### config.mk
export PLATFORM = asap7
export DESIGN_NAME = capture_ctrl_flat
export DESIGN_NICKNAME = d
export VERILOG_FILES = /design/src/rtl/capture_ctrl_if.sv /design/src/rtl/capture_ctrl.sv /design/src/flat_wrapper.sv
export SDC_FILE = /design/constraint.sdc
export NUM_CORES = 1
export LEC_CHECK = 0
export CORE_MARGIN = 1
export CORE_UTILIZATION = 61
export CORNER = WC
export DETAILED_ROUTE_END_ITERATION = 10
export DONT_BUFFER_PORTS = 1
export PLACE_DENSITY = 0.83
export SYNTH_ARGS = -nofsm -noshare
export SYNTH_HDL_FRONTEND = slang
export SYNTH_SLANG_ARGS = --single-unit
export TNS_END_PERCENT = 30
### constraint.sdc
# times in ps, capacitances in fF
create_clock -name clk -period 480 [get_ports clk]
set_clock_uncertainty 15 [all_clocks]
set_input_delay 24 -clock clk [delete_from_list [all_inputs] [get_ports clk]]
set_output_delay 24 -clock clk [all_outputs]
set_load 2 [all_outputs]
### src/rtl/capture_ctrl_if.sv
// Handshake and buffer-write bundle between capture_ctrl and its requester/consumer.
// master = requester/consumer side, slave = capture_ctrl.
interface capture_ctrl_if #(
  parameter int NDATA = 128
);
  localparam int CW = $clog2(NDATA);

  logic          start;
  logic          abort;
  logic          sample_tick;
  logic          trig;
  logic          data_ack;
  logic          buff_ena;
  logic [CW-1:0] buff_cnt;
  logic          busy;
  logic          data_valid;
  logic          overrun;
  logic [7:0]    frame_cnt;

  modport master (
    output start, abort, sample_tick, trig, data_ack,
    input  buff_ena, buff_cnt, busy, data_valid, overrun, frame_cnt
  );

  modport slave (
    input  start, abort, sample_tick, trig, data_ack,
    output buff_ena, buff_cnt, busy, data_valid, overrun, frame_cnt
  );
endinterface

### src/rtl/capture_ctrl.sv
// Capture sequencer: turns a start request into NDATA buffer write strobes, then holds
// the frame under a valid/ack handshake. Optional trigger wait built with CAPTURE_TRIG_EN.
module capture_ctrl #(
  parameter  int NDATA = 128,
  localparam int CW    = $clog2(NDATA)
) (
  input  logic          clk,
  input  logic          rst,
  capture_ctrl_if.slave bus
);

`ifdef CAPTURE_TRIG_EN
  typedef enum logic [1:0] {
    IDLE      = 2'd0,
    WAIT_TRIG = 2'd1,
    CAPTURE   = 2'd2,
    HOLD      = 2'd3
  } state_e;
`else
  typedef enum logic [1:0] {
    IDLE    = 2'd0,
    CAPTURE = 2'd2,
    HOLD    = 2'd3
  } state_e;
`endif

  localparam logic [CW-1:0] LAST_IDX = CW'(NDATA - 1);

  state_e        state_q, state_d;
  logic [CW-1:0] idx_q, idx_d;
  logic          buff_ena_q, buff_ena_d;
  logic [CW-1:0] buff_cnt_q, buff_cnt_d;
  logic          data_valid_q, data_valid_d;
  logic          overrun_q, overrun_d;
  logic [7:0]    frame_cnt_q, frame_cnt_d;

`ifdef CAPTURE_TRIG_EN
  logic          prev_trig_q, prev_trig_d;
`else
  logic          unused_trig;
  assign unused_trig = bus.trig;
`endif

  always_comb begin
    state_d      = state_q;
    idx_d        = idx_q;
    buff_ena_d   = 1'b0;
    buff_cnt_d   = buff_cnt_q;
    data_valid_d = data_valid_q;
    overrun_d    = overrun_q;
    frame_cnt_d  = frame_cnt_q;
`ifdef CAPTURE_TRIG_EN
    prev_trig_d  = prev_trig_q;
`endif

    // abort outranks start, data_ack and the final tick alike
    if (bus.abort) begin
      state_d      = IDLE;
      idx_d        = '0;
      data_valid_d = 1'b0;
    end else begin
      unique case (state_q)
        IDLE: begin
          if (bus.start) begin
`ifdef CAPTURE_TRIG_EN
            state_d     = WAIT_TRIG;
            prev_trig_d = 1'b1;
`else
            state_d     = CAPTURE;
`endif
            idx_d       = '0;
            overrun_d   = 1'b0;
          end
        end
`ifdef CAPTURE_TRIG_EN
        WAIT_TRIG: begin
          // trigger tick itself is the first sample of the frame
          if (bus.sample_tick) begin
            prev_trig_d = bus.trig;
            if (bus.trig && !prev_trig_q) begin
              buff_ena_d = 1'b1;
              buff_cnt_d = '0;
              idx_d      = CW'(1);
              state_d    = CAPTURE;
            end
          end
        end
`endif
        CAPTURE: begin
          if (bus.sample_tick) begin
            buff_ena_d = 1'b1;
            buff_cnt_d = idx_q;
            if (idx_q == LAST_IDX) begin
              state_d      = HOLD;
              data_valid_d = 1'b1;
              idx_d        = '0;
            end else begin
              idx_d = idx_q + CW'(1);
            end
          end
        end
        HOLD: begin
          if (bus.sample_tick) overrun_d = 1'b1;
          if (bus.data_ack) begin
            data_valid_d = 1'b0;
            state_d      = IDLE;
            frame_cnt_d  = frame_cnt_q + 8'd1;
          end
        end
        default: state_d = IDLE;
      endcase
    end
  end

  always_ff @(posedge clk) begin
    if (rst) begin
      state_q      <= IDLE;
      idx_q        <= '0;
      buff_ena_q   <= 1'b0;
      buff_cnt_q   <= '0;
      data_valid_q <= 1'b0;
      overrun_q    <= 1'b0;
      frame_cnt_q  <= 8'd0;
`ifdef CAPTURE_TRIG_EN
      prev_trig_q  <= 1'b1;
`endif
    end else begin
      state_q      <= state_d;
      idx_q        <= idx_d;
      buff_ena_q   <= buff_ena_d;
      buff_cnt_q   <= buff_cnt_d;
      data_valid_q <= data_valid_d;
      overrun_q    <= overrun_d;
      frame_cnt_q  <= frame_cnt_d;
`ifdef CAPTURE_TRIG_EN
      prev_trig_q  <= prev_trig_d;
`endif
    end
  end

  assign bus.buff_ena   = buff_ena_q;
  assign bus.buff_cnt   = buff_cnt_q;
  assign bus.busy       = (state_q != IDLE);
  assign bus.data_valid = data_valid_q;
  assign bus.overrun    = overrun_q;
  assign bus.frame_cnt  = frame_cnt_q;

endmodule

### src/flat_wrapper.sv
// flat-port wrapper written by rule: the top's interface ports become plain ports
module capture_ctrl_flat 
#(
  parameter  int NDATA = 128,
  localparam int CW    = $clog2(NDATA)
)
  (clk, rst, bus_start, bus_abort, bus_sample_tick, bus_trig, bus_data_ack, bus_buff_ena, bus_buff_cnt, bus_busy, bus_data_valid, bus_overrun, bus_frame_cnt);
  capture_ctrl_if #(.NDATA(NDATA)) bus_i ();
  input  logic clk;
  input  logic rst;
  input wire logic [$bits(bus_i.start)-1:0] bus_start;
  input wire logic [$bits(bus_i.abort)-1:0] bus_abort;
  input wire logic [$bits(bus_i.sample_tick)-1:0] bus_sample_tick;
  input wire logic [$bits(bus_i.trig)-1:0] bus_trig;
  input wire logic [$bits(bus_i.data_ack)-1:0] bus_data_ack;
  output wire logic [$bits(bus_i.buff_ena)-1:0] bus_buff_ena;
  output wire logic [$bits(bus_i.buff_cnt)-1:0] bus_buff_cnt;
  output wire logic [$bits(bus_i.busy)-1:0] bus_busy;
  output wire logic [$bits(bus_i.data_valid)-1:0] bus_data_valid;
  output wire logic [$bits(bus_i.overrun)-1:0] bus_overrun;
  output wire logic [$bits(bus_i.frame_cnt)-1:0] bus_frame_cnt;
  assign bus_i.start = bus_start;
  assign bus_i.abort = bus_abort;
  assign bus_i.sample_tick = bus_sample_tick;
  assign bus_i.trig = bus_trig;
  assign bus_i.data_ack = bus_data_ack;
  assign bus_buff_ena = bus_i.buff_ena;
  assign bus_buff_cnt = bus_i.buff_cnt;
  assign bus_busy = bus_i.busy;
  assign bus_data_valid = bus_i.data_valid;
  assign bus_overrun = bus_i.overrun;
  assign bus_frame_cnt = bus_i.frame_cnt;
  capture_ctrl #(.NDATA(NDATA)) u_core (.clk(clk), .rst(rst), .bus(bus_i));
endmodule
# [Word level (Yosys, flattened, before mapping)]
# Cells that the tools add are included.
# W data, S select, Z words.
[op_classes] addsub=2 eq_ne=8 muxes=17 bitwise=2 n_reduce_logical=13
[ops] op="$mux W7" count=3
[ops] op="$pmux W7 S2" count=1
[ops] op="$reduce_and A4 Y1" count=3
[ops] op="$reduce_and A3 Y1" count=3
[ops] op="$add A8 B1 Y8 const B" count=1
[ops] op="$mux W2" count=4
[ops] op="$ne A2 B2 Y1 const B" count=4
[ops] op="$reduce_bool A2 Y1" count=4
[ops] op="$add A7 B1 Y7 const B" count=1
[ops] op="$eq A7 B7 Y1 const B" count=1
[ops] op="$mux W1" count=6
[ops] op="$pmux W2 S3" count=1
[ops] op="$eq A2 B2 Y1 const B" count=2
[ops] op="$pmux W1 S2" count=2
[ops] op="$reduce_or A3 Y1" count=1
[ops] op="$logic_not A2 Y1" count=1
[ops] op="$ne A2 B1 Y1 const B" count=1
[ops] op="$not A1 Y1" count=2
[ops] op="$reduce_or A2 Y1" count=1
[word_totals] register_bits=27 inputBits=7 out_inout_bits=19 wordCells=49

# [Logic depth before layout (Yosys ltp)]
# Gate-level depths: netlist of run 1.
[logic_depth] word_depth=4 mapped_depth=6 depth_no_buf=4

# [Least setup slack after synthesis of run 1]
# OpenSTA, ideal clock, no wires.
[synth_path] path_kind="reg-to-reg" from="register u_core.state_q[0]" to="register u_core.buff_cnt_q[5], in the netlist u_core.bus.buff_cnt[5]" setup_time_ps=27.6 t_arrival_ps=340.6 required_time_ps=437.4 setup_slack_ps=96.8 stages_incl_launch_ff=7 n_path_buf=2 synth_period_minus_slack_ps=383.2 cell_sequence="DFFHQNx1 INVx1 OR4x1 BUFx3 NAND2x1 OA211x2 BUFx2"
[synth_between] elab_chain_len=2
[synth_lines] element="from (decl)" line="capture_ctrl.sv:29" source="state_e state_q, state_d;"
[synth_lines] element="from (signal assigned)" line="capture_ctrl.sv:128" source="state_q <= state_d;"
[synth_lines] element="$eq A2 B2 Y1" line="capture_ctrl.sv:62" source="unique case (state_q)"
[synth_lines] element="$reduce_and A3 Y1 (no line)"
[synth_lines] element="to (signal assigned)" line="capture_ctrl.sv:131" source="buff_cnt_q <= buff_cnt_d;"
[synth_lines] element="to (decl)" line="capture_ctrl.sv:32" source="logic [CW-1:0] buff_cnt_q, buff_cnt_d;"
# No other way between the ends.
# A chain may end at the register's enable or synchronous reset.

# [Final worst setup path of run 1]
[layout_path] from="register u_core.idx_q[1]" to="register u_core.state_q[0]"
[layout_between] elab_chain_len=3
[layout_lines] element="from (decl)" line="capture_ctrl.sv:30" source="logic [CW-1:0] idx_q, idx_d;"
[layout_lines] element="from (signal assigned)" line="capture_ctrl.sv:129" source="idx_q <= idx_d;"
[layout_lines] element="$eq A7 B7 Y1" line="capture_ctrl.sv:93" source="if (idx_q == LAST_IDX) begin"
[layout_lines] element="$ne A2 B1 Y1 (no line)"
[layout_lines] element="$reduce_and A4 Y1 (no line)"
# No other way between the ends.

==> results of run 1 <==
## cells in the final DEF, fill, tap and decap left out
| cell type | count |
|---|---|
| AND2x2 | 6 |
| AND3x1 | 8 |
| AND5x1 | 1 |
| AO21x1 | 7 |
| AO31x2 | 2 |
| AOI21x1 | 6 |
| AOI221x1 | 1 |
| AOI22x1 | 1 |
| BUFx2 | 24 |
| DFFHQNx1 | 27 |
| INVx1 | 32 |
| NAND2x1 | 12 |
| NOR2x1 | 4 |
| OA211x2 | 12 |
| OA21x2 | 1 |
| OAI21x1 | 5 |
| OR2x2 | 4 |
| OR3x1 | 8 |
| OR4x1 | 4 |
| OR4x2 | 3 |
| OR5x1 | 2 |
| XNOR2x1 | 1 |
| XNOR2x2 | 1 |
## sequential cells by signal, summed over array words and instances (netlist names)
name                   cells
u_core.bus.overrun         1
u_core.bus.buff_cnt        7
u_core.bus.frame_cnt       8
u_core.bus.buff_ena        1
u_core.state_q             2
u_core.idx_q               7
u_core.bus.data_valid      1
## kinds of logic (layout without fill, tap and decap cells)
| logic type | after synthesis | after routing | synth area share [%] |
|---|---|---|---|
| XOR/XNOR | 2 | 2 | 1.69 |
| AO/OA/AOI/OAI | 35 | 35 | 21.2 |
| AND/OR/NAND/NOR | 52 | 52 | 24.0 |
| buffers and inverters | 49 | 56 | 13.5 |
| flip-flops | 27 | 27 | 39.6 |
## layer usage
metal | wire, um | share of wire [%] | vias up | global-route usage [%]
M7 | 0 | 0 | - | 0
M6 | 0 | 0 | 0 | 0
M5 | 14 | 4.4 | 0 | 2.79
M4 | 26 | 8.3 | 16 | 2.31
M3 | 149 | 47 | 65 | 12.9
M2 | 124 | 39 | 721 | 14.9
M1 | - | - | 548 | -
## how the worst min path moves through the flow
stage | cells after the start | start | to
5_1_grt | 4 | bus_abort | u_core.bus.frame_cnt[0]$_SDFFE_PP0P_
4_1_cts | 4 | bus_abort | u_core.bus.frame_cnt[0]$_SDFFE_PP0P_
2_1_floorplan | 1 | rst | u_core.bus.frame_cnt[7]$_SDFFE_PP0P_
3_5_place_dp | 1 | rst | u_core.bus.overrun$_SDFFE_PP0P_
3_3_place_gp | 1 | rst | u_core.bus.frame_cnt[7]$_SDFFE_PP0P_
6_report | 4 | bus_abort | u_core.bus.frame_cnt[0]$_SDFFE_PP0P_
## area by class of cell
| cell class | instances | area (um2) | area share [%] |
|---|---|---|---|
| multi-input cells | 89 | 9.33 | 43.4 |
| inverters | 32 | 1.40 | 6.50 |
| flip-flops and latches | 27 | 7.87 | 36.6 |
| clock buffers | 4 | 0.292 | 1.36 |
| well taps | 40 | 1.17 | 5.42 |
| repair buffers | 20 | 1.46 | 6.78 |
## worst max-delay path: cells and delay by family (launching register included)
family          cells  cell delay, ps
simple gates        3             234
buf+inv             1              29
compound gates      1              24
flops               1             116
## report_power, final
part | switching [mW] | leakage (nW) | internal (mW)
registers | 0.000473 | 68.2 | 0.0528
clock network | 0.0149 | 3.77 | 0.00664
logic | 0.00369 | 193 | 0.00253
## cells in the mapped netlist (all sizes together) (2+ instances only)
master  count  area (um2)
INV        32        1.40
DFFHQN     27        7.87
OR5         2       0.233
AND3        8       0.700
AO31        2       0.467
OR2         4       0.350
AOI21       6       0.700
OR3         8       0.700
OR4         7       0.758
AND2        6       0.525
XNOR2       2       0.335
AO21        7       0.612
BUF        17        1.28
NOR2        4       0.350
OA211      12        1.40
NAND2      12        1.05
OAI21       5       0.583
## metrics by stage
stage / std cells / hold slack (ps)
after global routing: 212 / 0.369
final: 212 / 1.42
after floorplan: 165 / 0.322
after detailed placement: 189 / 1.07
after CTS: 212 / 0.163
after global placement: 189 / 1.26
## what timing repair did
item / in CTS / in global routing
endpoints found under the hold margin: 17 / 0
hold buffers: 19 / 0
endpoints found under the setup margin: 0 / 0
==> metrics.md, run 1 <==
| Metric | Value |
|---|---|
| Tot Pwr | 0.0813 mW |
| Hold Fails Final Rpt | 0 |
| Placement Setup Slack | ~84 ps |
| Register area share after synthesis | 39.6% |
| Chip width | 7.71 um |
| Global-route wire length before repair | slightly above 500 um |
| Die Area | 59.4 um2 |
| CTS root buffer | BUFx2 |
| Nature of the critical path endpoint | flop |
| Cells after synthesis | between 150 and 200 |
| Largest net degree at the start of global routing | 15 |
| R2r worst-path depth | 5 |
| Hold WC Path Type | primary input to flop |
| Post-synth cell types | 24 |
| Area growth, synth to finish | 8.21% |
| Worst Max-Slew Pin Slew | between 150 and 200 ps |
| Most used DFF post-synth | DFFHQNx1 |
| ANT cells | 0 |
| CTS Buffer Depth | 2 |
| Layout Nets | 180 |
| Final-report max-slew violation count | 0 |
| Register-to-register setup slack | 44 ps |
| Detail Placement HPWL | between 200 and 250 um |
| Drt total wl | 315 um |
| Post-route DRC | 0 |
| Design area | between 20 and 25 um2 |
| Total grt overflow | 0 |
| CP endpoint | u_core.state_q[0]$_SDFFE_PP0P_ |
| Worst vdd ir | 2.82 mV |
| CTS Buf Count | 3 |
| CP max FO | 5 |
| Routed Antenna Nets | 0 |
| Reg clk slew, reported paths | between 60 and 70 ps |
| Core Region | ~30 um2 |
| Per-cell routed wire length | 1.49 um |
| Starting density of the core | 65.0% |
| PwrDens | 3780 nW/um2 |
| Crit path largest cell delay | approximately 120 ps |
| Final core utilization | a little over two thirds |
| H-tree depth reported by CTS | 1 |
| Sum Neg Setup Slack | 0 ps |
| Max-Cap Viols | 0 |
| Crit path DAT | approximately 480 ps |
| Slowest cell on the critical path | DFFHQNx1 |
| Critical R2R Launch | u_core.idx_q[1]$_SDFFE_PP0P_ |
| Unrepaired setup endpoints after global routing | false |
| Crit start category | flop |
| Leak | around 270 nW |
| Total setup violations reported at the end of the flow | 0 |
| Via density | about 6.4 |
| Mapped Area | 19.9 um2 |
| TritonCTS clock tree | done |
| Slew Limit Headroom | ~47% |
| Worst-Skew Late Latency | 76 ps |
| WS Path Type | flop to flop |
| Ratio of cells with drive above 1 in the final layout | 30.8% |
| Max frequency | 2290 MHz |
| Tmin final | 436 ps |
| Post-cts sizing count | 0 |
| Worst path cell trace | OR4x2, OR3x1, OR5x1, AOI21x1, BUFx2 |
| Gpl congestion | ~0.49 |
| IO Pins | 26 |
| DRT iter0 DRCs | 13 |
| Synthesized Nets | 172 |
| Vias after detailed routing | ~1400 |
| Worst reg2reg endpoint | u_core.state_q[0]$_SDFFE_PP0P_ |
| Worst setup margin | around 44 ps |
| Asr flop ratio synth | 0% |
| Syn Area/Cell | between 0.1 and 0.15 um2 |
| Critical Path Start | u_core.idx_q[1]$_SDFFE_PP0P_ |
| Yosys reg bits | 27 |
| Yosys warnings | 1 |
| GRT Total Usage | approximately 6.7% |
| Vias in the first global route | roughly 1300 |
| Status | finished, final reports clean |
| Setup Fix Bufs, Post-CTS | 0 |
| Worst path required time | between 500 and 600 ps |
| Die height | just under 8 um |
| TritonRoute pass-1 iters | 4 |
| Clock sink count | 27 |
| Placed inst area | slightly below 20 um2 |
| Num rows | 20 |
| Tcrit/Tclk final | between 90% and 100% |
| Quantity of I/O buffers inserted on ports | 0 |
| Filler Cell Count | around 170 |
No activity file was read; power rests on OpenSTA's default activity.
==> run 2, diff against run 1 <==
--- a/config.mk
+++ b/config.mk
@@ -6,11 +6,13 @@
 export NUM_CORES = 1
 export LEC_CHECK = 0
 export CORE_MARGIN = 1
-export CORE_UTILIZATION = 61
+export CORE_UTILIZATION = 64
 export CORNER = WC
+export CTS_BUF_LIST = BUFx2_ASAP7_75t_R BUFx4_ASAP7_75t_R BUFx8_ASAP7_75t_R
 export DETAILED_ROUTE_END_ITERATION = 10
 export DONT_BUFFER_PORTS = 1
-export PLACE_DENSITY = 0.83
+export PLACE_DENSITY = 0.86
+export REMOVE_ABC_BUFFERS = 1
 export SYNTH_ARGS = -nofsm -noshare
 export SYNTH_HDL_FRONTEND = slang
 export SYNTH_SLANG_ARGS = --single-unit
==> run 2 against run 1 <==
Fmax shrank 0.35%. Core utilization is 1.6 points higher. Sequential power hardly changed. Non-clock buffer count is 2 lower. Global-route usage rose by 0.89 points. Final area down 0.68%. Worst setup slack got worse by 1.5 ps. Clock power barely moved. Critical path type unchanged. Highest routed layer unchanged.
==> metrics.md, run 2 (synthesis gave the netlist of run 1 again) <==
| Metric | Value |
|---|---|
| Post-cts sizing count | 0 |
| Vias in the first global route | approximately 1300 |
| Commonest non-fill, non-tap cell in the layout | INVx1 |
| Worst-Skew Late Latency | roughly 76 ps |
| Worst reg2reg endpoint | u_core.bus.data_valid$_SDFFE_PP0P_ |
| Worst vdd ir | around 2.9 mV |
| Sum Neg Setup Slack | 0 ps |
| Area growth, synth to finish | 7.48% |
| Register-to-register setup slack | approximately 42 ps |
| Leak | ~260 nW |
| Tmin final | 438 ps |
| CTS Hold Buffers Added | 16 |
| R2r worst-path depth | 5 |
| Quantity of I/O buffers inserted on ports | 0 |
| Max-Cap Viols | 0 |
| Clock sink count | 27 |
| Worst path cell trace | OR4x2, OR3x1, OR5x1, AOI21x1, BUFx2 |
| Most frequent cells in the layout | 32 x INVx1, 27 x DFFHQNx1, 22 x BUFx2, 12 x NAND2x1, 12 x OA211x2 |
| Gpl congestion | between 0.4 and 0.5 |
| Total setup violations reported at the end of the flow | 0 |
| Hold Path Origin | bus_sample_tick |
| PwrDens | roughly 3800 nW/um2 |
| Worst Max-Slew Pin Slew | 173 ps |
| IO Pins | 26 |
| ANT cells | 0 |
| CTS Buffer Depth | 2 |
| Setup Fix Bufs, Post-CTS | 0 |
| Die Area | 57.4 um2 |
| CTS root buffer | BUFx2 |
| Max frequency | roughly 2300 MHz |
| Num rows | 20 |
| Critical R2R Launch | u_core.idx_q[1]$_SDFFE_PP0P_ |
| Crit path largest cell delay | 116 ps |
| Status | finished, final reports clean |
| Tcrit/Tclk final | ~90% |
| Detail Placement HPWL | about 240 um |
| Per-cell routed wire length | around 1.6 um |
| Starting density of the core | between 60% and 70% |
| Core Region | 29.7 um2 |
| CP max FO | 5 |
| TritonCTS clock tree | done |
| Hold path depth | 4 |
| Hold WC Path Type | primary input to flop |
| WS Path Type | flop to flop |
| Via density | around 6.6 |
| Hold Fails Final Rpt | 0 |
| Largest net degree at the start of global routing | 15 |
| Worst hold endpoint | u_core.idx_q[6]$_SDFFE_PP0P_ |
| Max reg flops | 8 |
| Final core utilization | a little under three quarters |
| DRT iter0 DRCs | 34 |
| H-tree depth reported by CTS | 1 |
| Die height | approximately 7.6 um |
| Total grt overflow | 0 |
| Crit path DAT | slightly below 500 ps |
| Ratio of cells with drive above 1 in the final layout | a little under a third |
| Routed Antenna Nets | 0 |
| Layout Nets | around 180 |
| Worst path required time | approximately 520 ps |
| Final-report max-slew violation count | 0 |
| Drt total wl | 345 um |
| TritonRoute pass-1 iters | 2 |
| Slew Limit Headroom | 45.8% |
| Tot Pwr | between 0.08 and 0.09 mW |
| Reg clk slew, reported paths | roughly 70 ps |
| Filler Cell Count | between 150 and 200 |
| Post-route DRC | 0 |
| Nature of the critical path endpoint | flop |
| Crit start category | flop |
| Slowest cell on the critical path | DFFHQNx1 |
| Global-route wire length before repair | just under 600 um |
| CTS Buf Count | 3 |
| GRT Total Usage | roughly 7.6% |
| Chip width | about 7.6 um |
| Vias after detailed routing | about 1400 |
| Unrepaired setup endpoints after global routing | false |
-- run 2: changes by cell type in the layout (fill, tap and decap cells not counted), sizes merged --
cell  change
BUF       -2
-- run 2: worst max-delay path by stage --
stage / startpoint / endpoint / cells past startpoint
after floorplan: u_core.state_q[0]$_SDFFE_PP0P_ / u_core.bus.buff_cnt[0]$_SDFFE_PP0P_ / 4
after global placement: u_core.state_q[0]$_SDFFE_PP0P_ / u_core.bus.buff_cnt[3]$_SDFFE_PP0P_ / 4
after detailed placement: u_core.state_q[0]$_SDFFE_PP0P_ / u_core.bus.buff_cnt[0]$_SDFFE_PP0P_ / 4
after CTS: u_core.idx_q[1]$_SDFFE_PP0P_ / u_core.state_q[0]$_SDFFE_PP0P_ / 5
after global routing: u_core.idx_q[1]$_SDFFE_PP0P_ / u_core.bus.data_valid$_SDFFE_PP0P_ / 5
final: u_core.idx_q[1]$_SDFFE_PP0P_ / u_core.bus.data_valid$_SDFFE_PP0P_ / 5
-- run 2: area by class of cell --
cell class | count | area (um2) | area share [%]
Sequential cell | 27 | 7.87 | 36.8
Timing Repair Buffer | 18 | 1.31 | 6.14
Inverter | 32 | 1.40 | 6.55
Multi-Input combinational cell | 89 | 9.33 | 43.7
Clock buffer | 4 | 0.292 | 1.36
Tap cell | 40 | 1.17 | 5.46
-- run 2: layer usage --
metal  wire length, um  vias to the layer above  track usage, %
M3                 166                      101            15.5
M1                   -                      545               -
M2                 128                      710            16.4
M7                   0                        -               0
M6                   0                        0               0
M5                  16                        0            2.84
M4                  34                       26            2.28
-- run 2: metrics by stage --
step	hold slack, ps	std cells	setup slack, ps	area (um2)
after global placement	1.12	189	85.8	19.8
after floorplan	0.322	148	62.9	18.6
after detailed placement	1.02	189	82.8	19.8
after CTS	0.721	209	48.4	21.3
after global routing	0.429	210	32.8	21.4
final	1.64	210	42.4	21.4
-- run 2: report_power, final --
part	internal, mW	total [mW]	switching [mW]
registers	0.0528	0.0533	0.000482
logic	0.00237	0.00627	0.00371
clock network	0.00665	0.0217	0.0150
total	0.0618	0.0812	0.0192
-- run 2: worst max-delay path: cells and delay by family (launching register included) --
| kind | cells | cell delay, ps |
|---|---|---|
| and+or+nand+nor | 3 | 235 |
| DFF | 1 | 116 |
| buffers and inverters | 1 | 30 |
| AOI/OAI and AO/OA | 1 | 24 |
==> run 3, diff against run 2 <==
--- a/config.mk
+++ b/config.mk
@@ -5,6 +5,7 @@
 export SDC_FILE = /design/constraint.sdc
 export NUM_CORES = 1
 export LEC_CHECK = 0
+export CAP_MARGIN = 0
 export CORE_MARGIN = 1
 export CORE_UTILIZATION = 64
 export CORNER = WC
@@ -12,7 +13,6 @@
 export DETAILED_ROUTE_END_ITERATION = 10
 export DONT_BUFFER_PORTS = 1
 export PLACE_DENSITY = 0.86
-export REMOVE_ABC_BUFFERS = 1
 export SYNTH_ARGS = -nofsm -noshare
 export SYNTH_HDL_FRONTEND = slang
 export SYNTH_SLANG_ARGS = --single-unit
==> run 3 against run 2 <==
Die area stayed put. Non-clock buffer count is 2 higher. Power is 0.26% lower. First-iteration DRC count is 12% lower. Cell count is 0.95% higher. Highest routed layer unchanged.
==> metrics.md, run 3 (synthesis gave the netlist of run 1 again) <==
| Metric | Value |
|---|---|
| Status | finished, final reports clean |
| Filler Cell Count | 140 |
| Die Area | around 57 um2 |
| Starting density of the core | 66.9% |
| Fin cells | roughly 210 |
| Placed inst area | approximately 20 um2 |
| Most frequent cells in the layout | 32 x INVx1, 27 x DFFHQNx1, 24 x BUFx2, 12 x NAND2x1, 12 x OA211x2 |
| Ratio of cells with drive above 1 in the final layout | around 30% |
| Worst path required time | approximately 520 ps |
| Quantity of I/O buffers inserted on ports | 0 |
| Tmin final | 433 ps |
| TritonCTS clock tree | done |
| Crit start category | flop |
| Sum Neg Setup Slack | 0 ps |
| Top delay family on crit path | simple AND/OR/NAND/NOR gates |
| Tcrit/Tclk final | 90.1% |
| Routed Antenna Nets | 0 |
| Slowest cell on the critical path | DFFHQNx1 |
| ANT cells | 0 |
| GRT Total Usage | 7.13% |
| Area growth, synth to finish | 8.21% |
| Detail Placement HPWL | between 200 and 250 um |
| CP max FO | 5 |
| Drt total wl | about 330 um |
| Die height | 7.57 um |
| Worst vdd ir | ~2.7 mV |
| Via density | about 6.5 |
| Max-Cap Viols | 0 |
| Clock sink count | 27 |
| Global-route wire length before repair | approximately 550 um |
| Unrepaired setup endpoints after global routing | false |
| Design area | approximately 22 um2 |
| Layout Nets | 180 |
| CTS Buf Count | 3 |
| IO Pins | 26 |
| Max reg flops | 8 |
| Post-route DRC | 0 |
| Core Region | 29.7 um2 |
| Total grt overflow | 0 |
| CTS root buffer | BUFx2 |
| Placed cell count | 189 |
| M3 WL | approximately 170 um |
| Max frequency | ~2300 MHz |
| DR WL M4 | between 30 and 40 um |
| Chip width | ~7.6 um |
| Nature of the critical path endpoint | flop |
| CTS Buffer Depth | 2 |
| Hold Fails Final Rpt | 0 |
| WS Path Type | flop to flop |
| Total setup violations reported at the end of the flow | 0 |
| Leak | around 270 nW |
| Commonest non-fill, non-tap cell in the layout | INVx1 |
| Reg clk slew, reported paths | between 60 and 70 ps |
| Num rows | 20 |
| DRT iter0 DRCs | 30 |
| Crit path DAT | 475 ps |
| Vias in the first global route | roughly 1300 |
| H-tree depth reported by CTS | 1 |
| Buf/Inv on CP | 1 |
| Setup Fix Bufs, Post-CTS | 0 |
| Per-cell routed wire length | between 1.5 and 2 um |
| Worst Max-Slew Pin Slew | around 170 ps |
| Worst-Skew Late Latency | between 70 and 80 ps |
| TritonRoute pass-1 iters | 3 |
| Slew Limit Headroom | between 40 and 50% |
| Vias after detailed routing | 1377 |
| Largest net degree at the start of global routing | 15 |
| Critical Path Start | u_core.idx_q[1]$_SDFFE_PP0P_ |
| Critical R2R Launch | u_core.idx_q[1]$_SDFFE_PP0P_ |
| Crit path largest cell delay | ~120 ps |
| Hold Path Origin | bus_sample_tick |
| M2 Routed Length | ~120 um |
| Worst path cell trace | OR4x2, OR3x1, OR5x1, AOI21x1, BUFx2 |
| PwrDens | 3770 nW/um2 |
| Final-report max-slew violation count | 0 |
| Gpl congestion | roughly 0.49 |
| Hold WC Path Type | primary input to flop |
==> run 3: layout make-up <==
| class | count | area, um2 | area share (%) |
|---|---|---|---|
| timing repair buffer | 20 | 1.46 | 6.78 |
| clock buffer | 4 | 0.292 | 1.36 |
| sequential | 27 | 7.87 | 36.6 |
| inverter | 32 | 1.40 | 6.50 |
| multi-input combinational | 89 | 9.33 | 43.4 |
| tap | 40 | 1.17 | 5.42 |
==> run 3: path summary, 6_finish.rpt <==
| path | cells after the start | to | slack (ps) |
|---|---|---|---|
| max | 5 | u_core.state_q[0]$_SDFFE_PP0P_ | 47 |
| max reg2reg | 5 | u_core.state_q[0]$_SDFFE_PP0P_ | 47 |
| min reg2reg | 1 | u_core.idx_q[6]$_SDFFE_PP0P_ | 73 |
| min | 4 | u_core.state_q[0]$_SDFFE_PP0P_ | 2 |
==> run 3: metrics by stage <==
stage                     hold slack [ps]  utilization, %  power, mW  setup WS [ps]
after floorplan                     0.322               -     0.0605           96.8
after global placement               1.02            66.7     0.0601           89.2
after detailed placement             1.18            66.7     0.0601           85.2
after CTS                          0.0100            72.1     0.0809           47.5
after global routing                 4.86            72.4     0.0825           37.8
final                                1.93            72.4     0.0810           47.3
==> run 3: tightest hold or removal path: stages <==
cell and delay [ps]:
INVx1 13, OR5x1 43, AOI21x1 16, BUFx2 28
==> run 3: timing repair <==
action                    in CTS  in global routing
hold endpoints to repair      17                  1
gates resized for setup        0                  0
hold buffers                  18                  1
==> run 3: power breakdown <==
group | internal (mW) | leakage (nW) | switching (mW) | total, mW
clock | 0.00664 | 3.77 | 0.0146 | 0.0213
combinational | 0.00253 | 193 | 0.00374 | 0.00646
sequential | 0.0528 | 68.2 | 0.000483 | 0.0533
==> run 3: layer usage <==
metal / part of all wire (%) / global-route usage, % / up-vias
M7: 0 / 0 / -
M6: 0 / 0 / 0
M5: 3.3 / 1.89 / 0
M4: 9.4 / 2.07 / 16
M3: 51 / 15.1 / 77
M2: 36 / 15.5 / 734
M1: - / - / 550
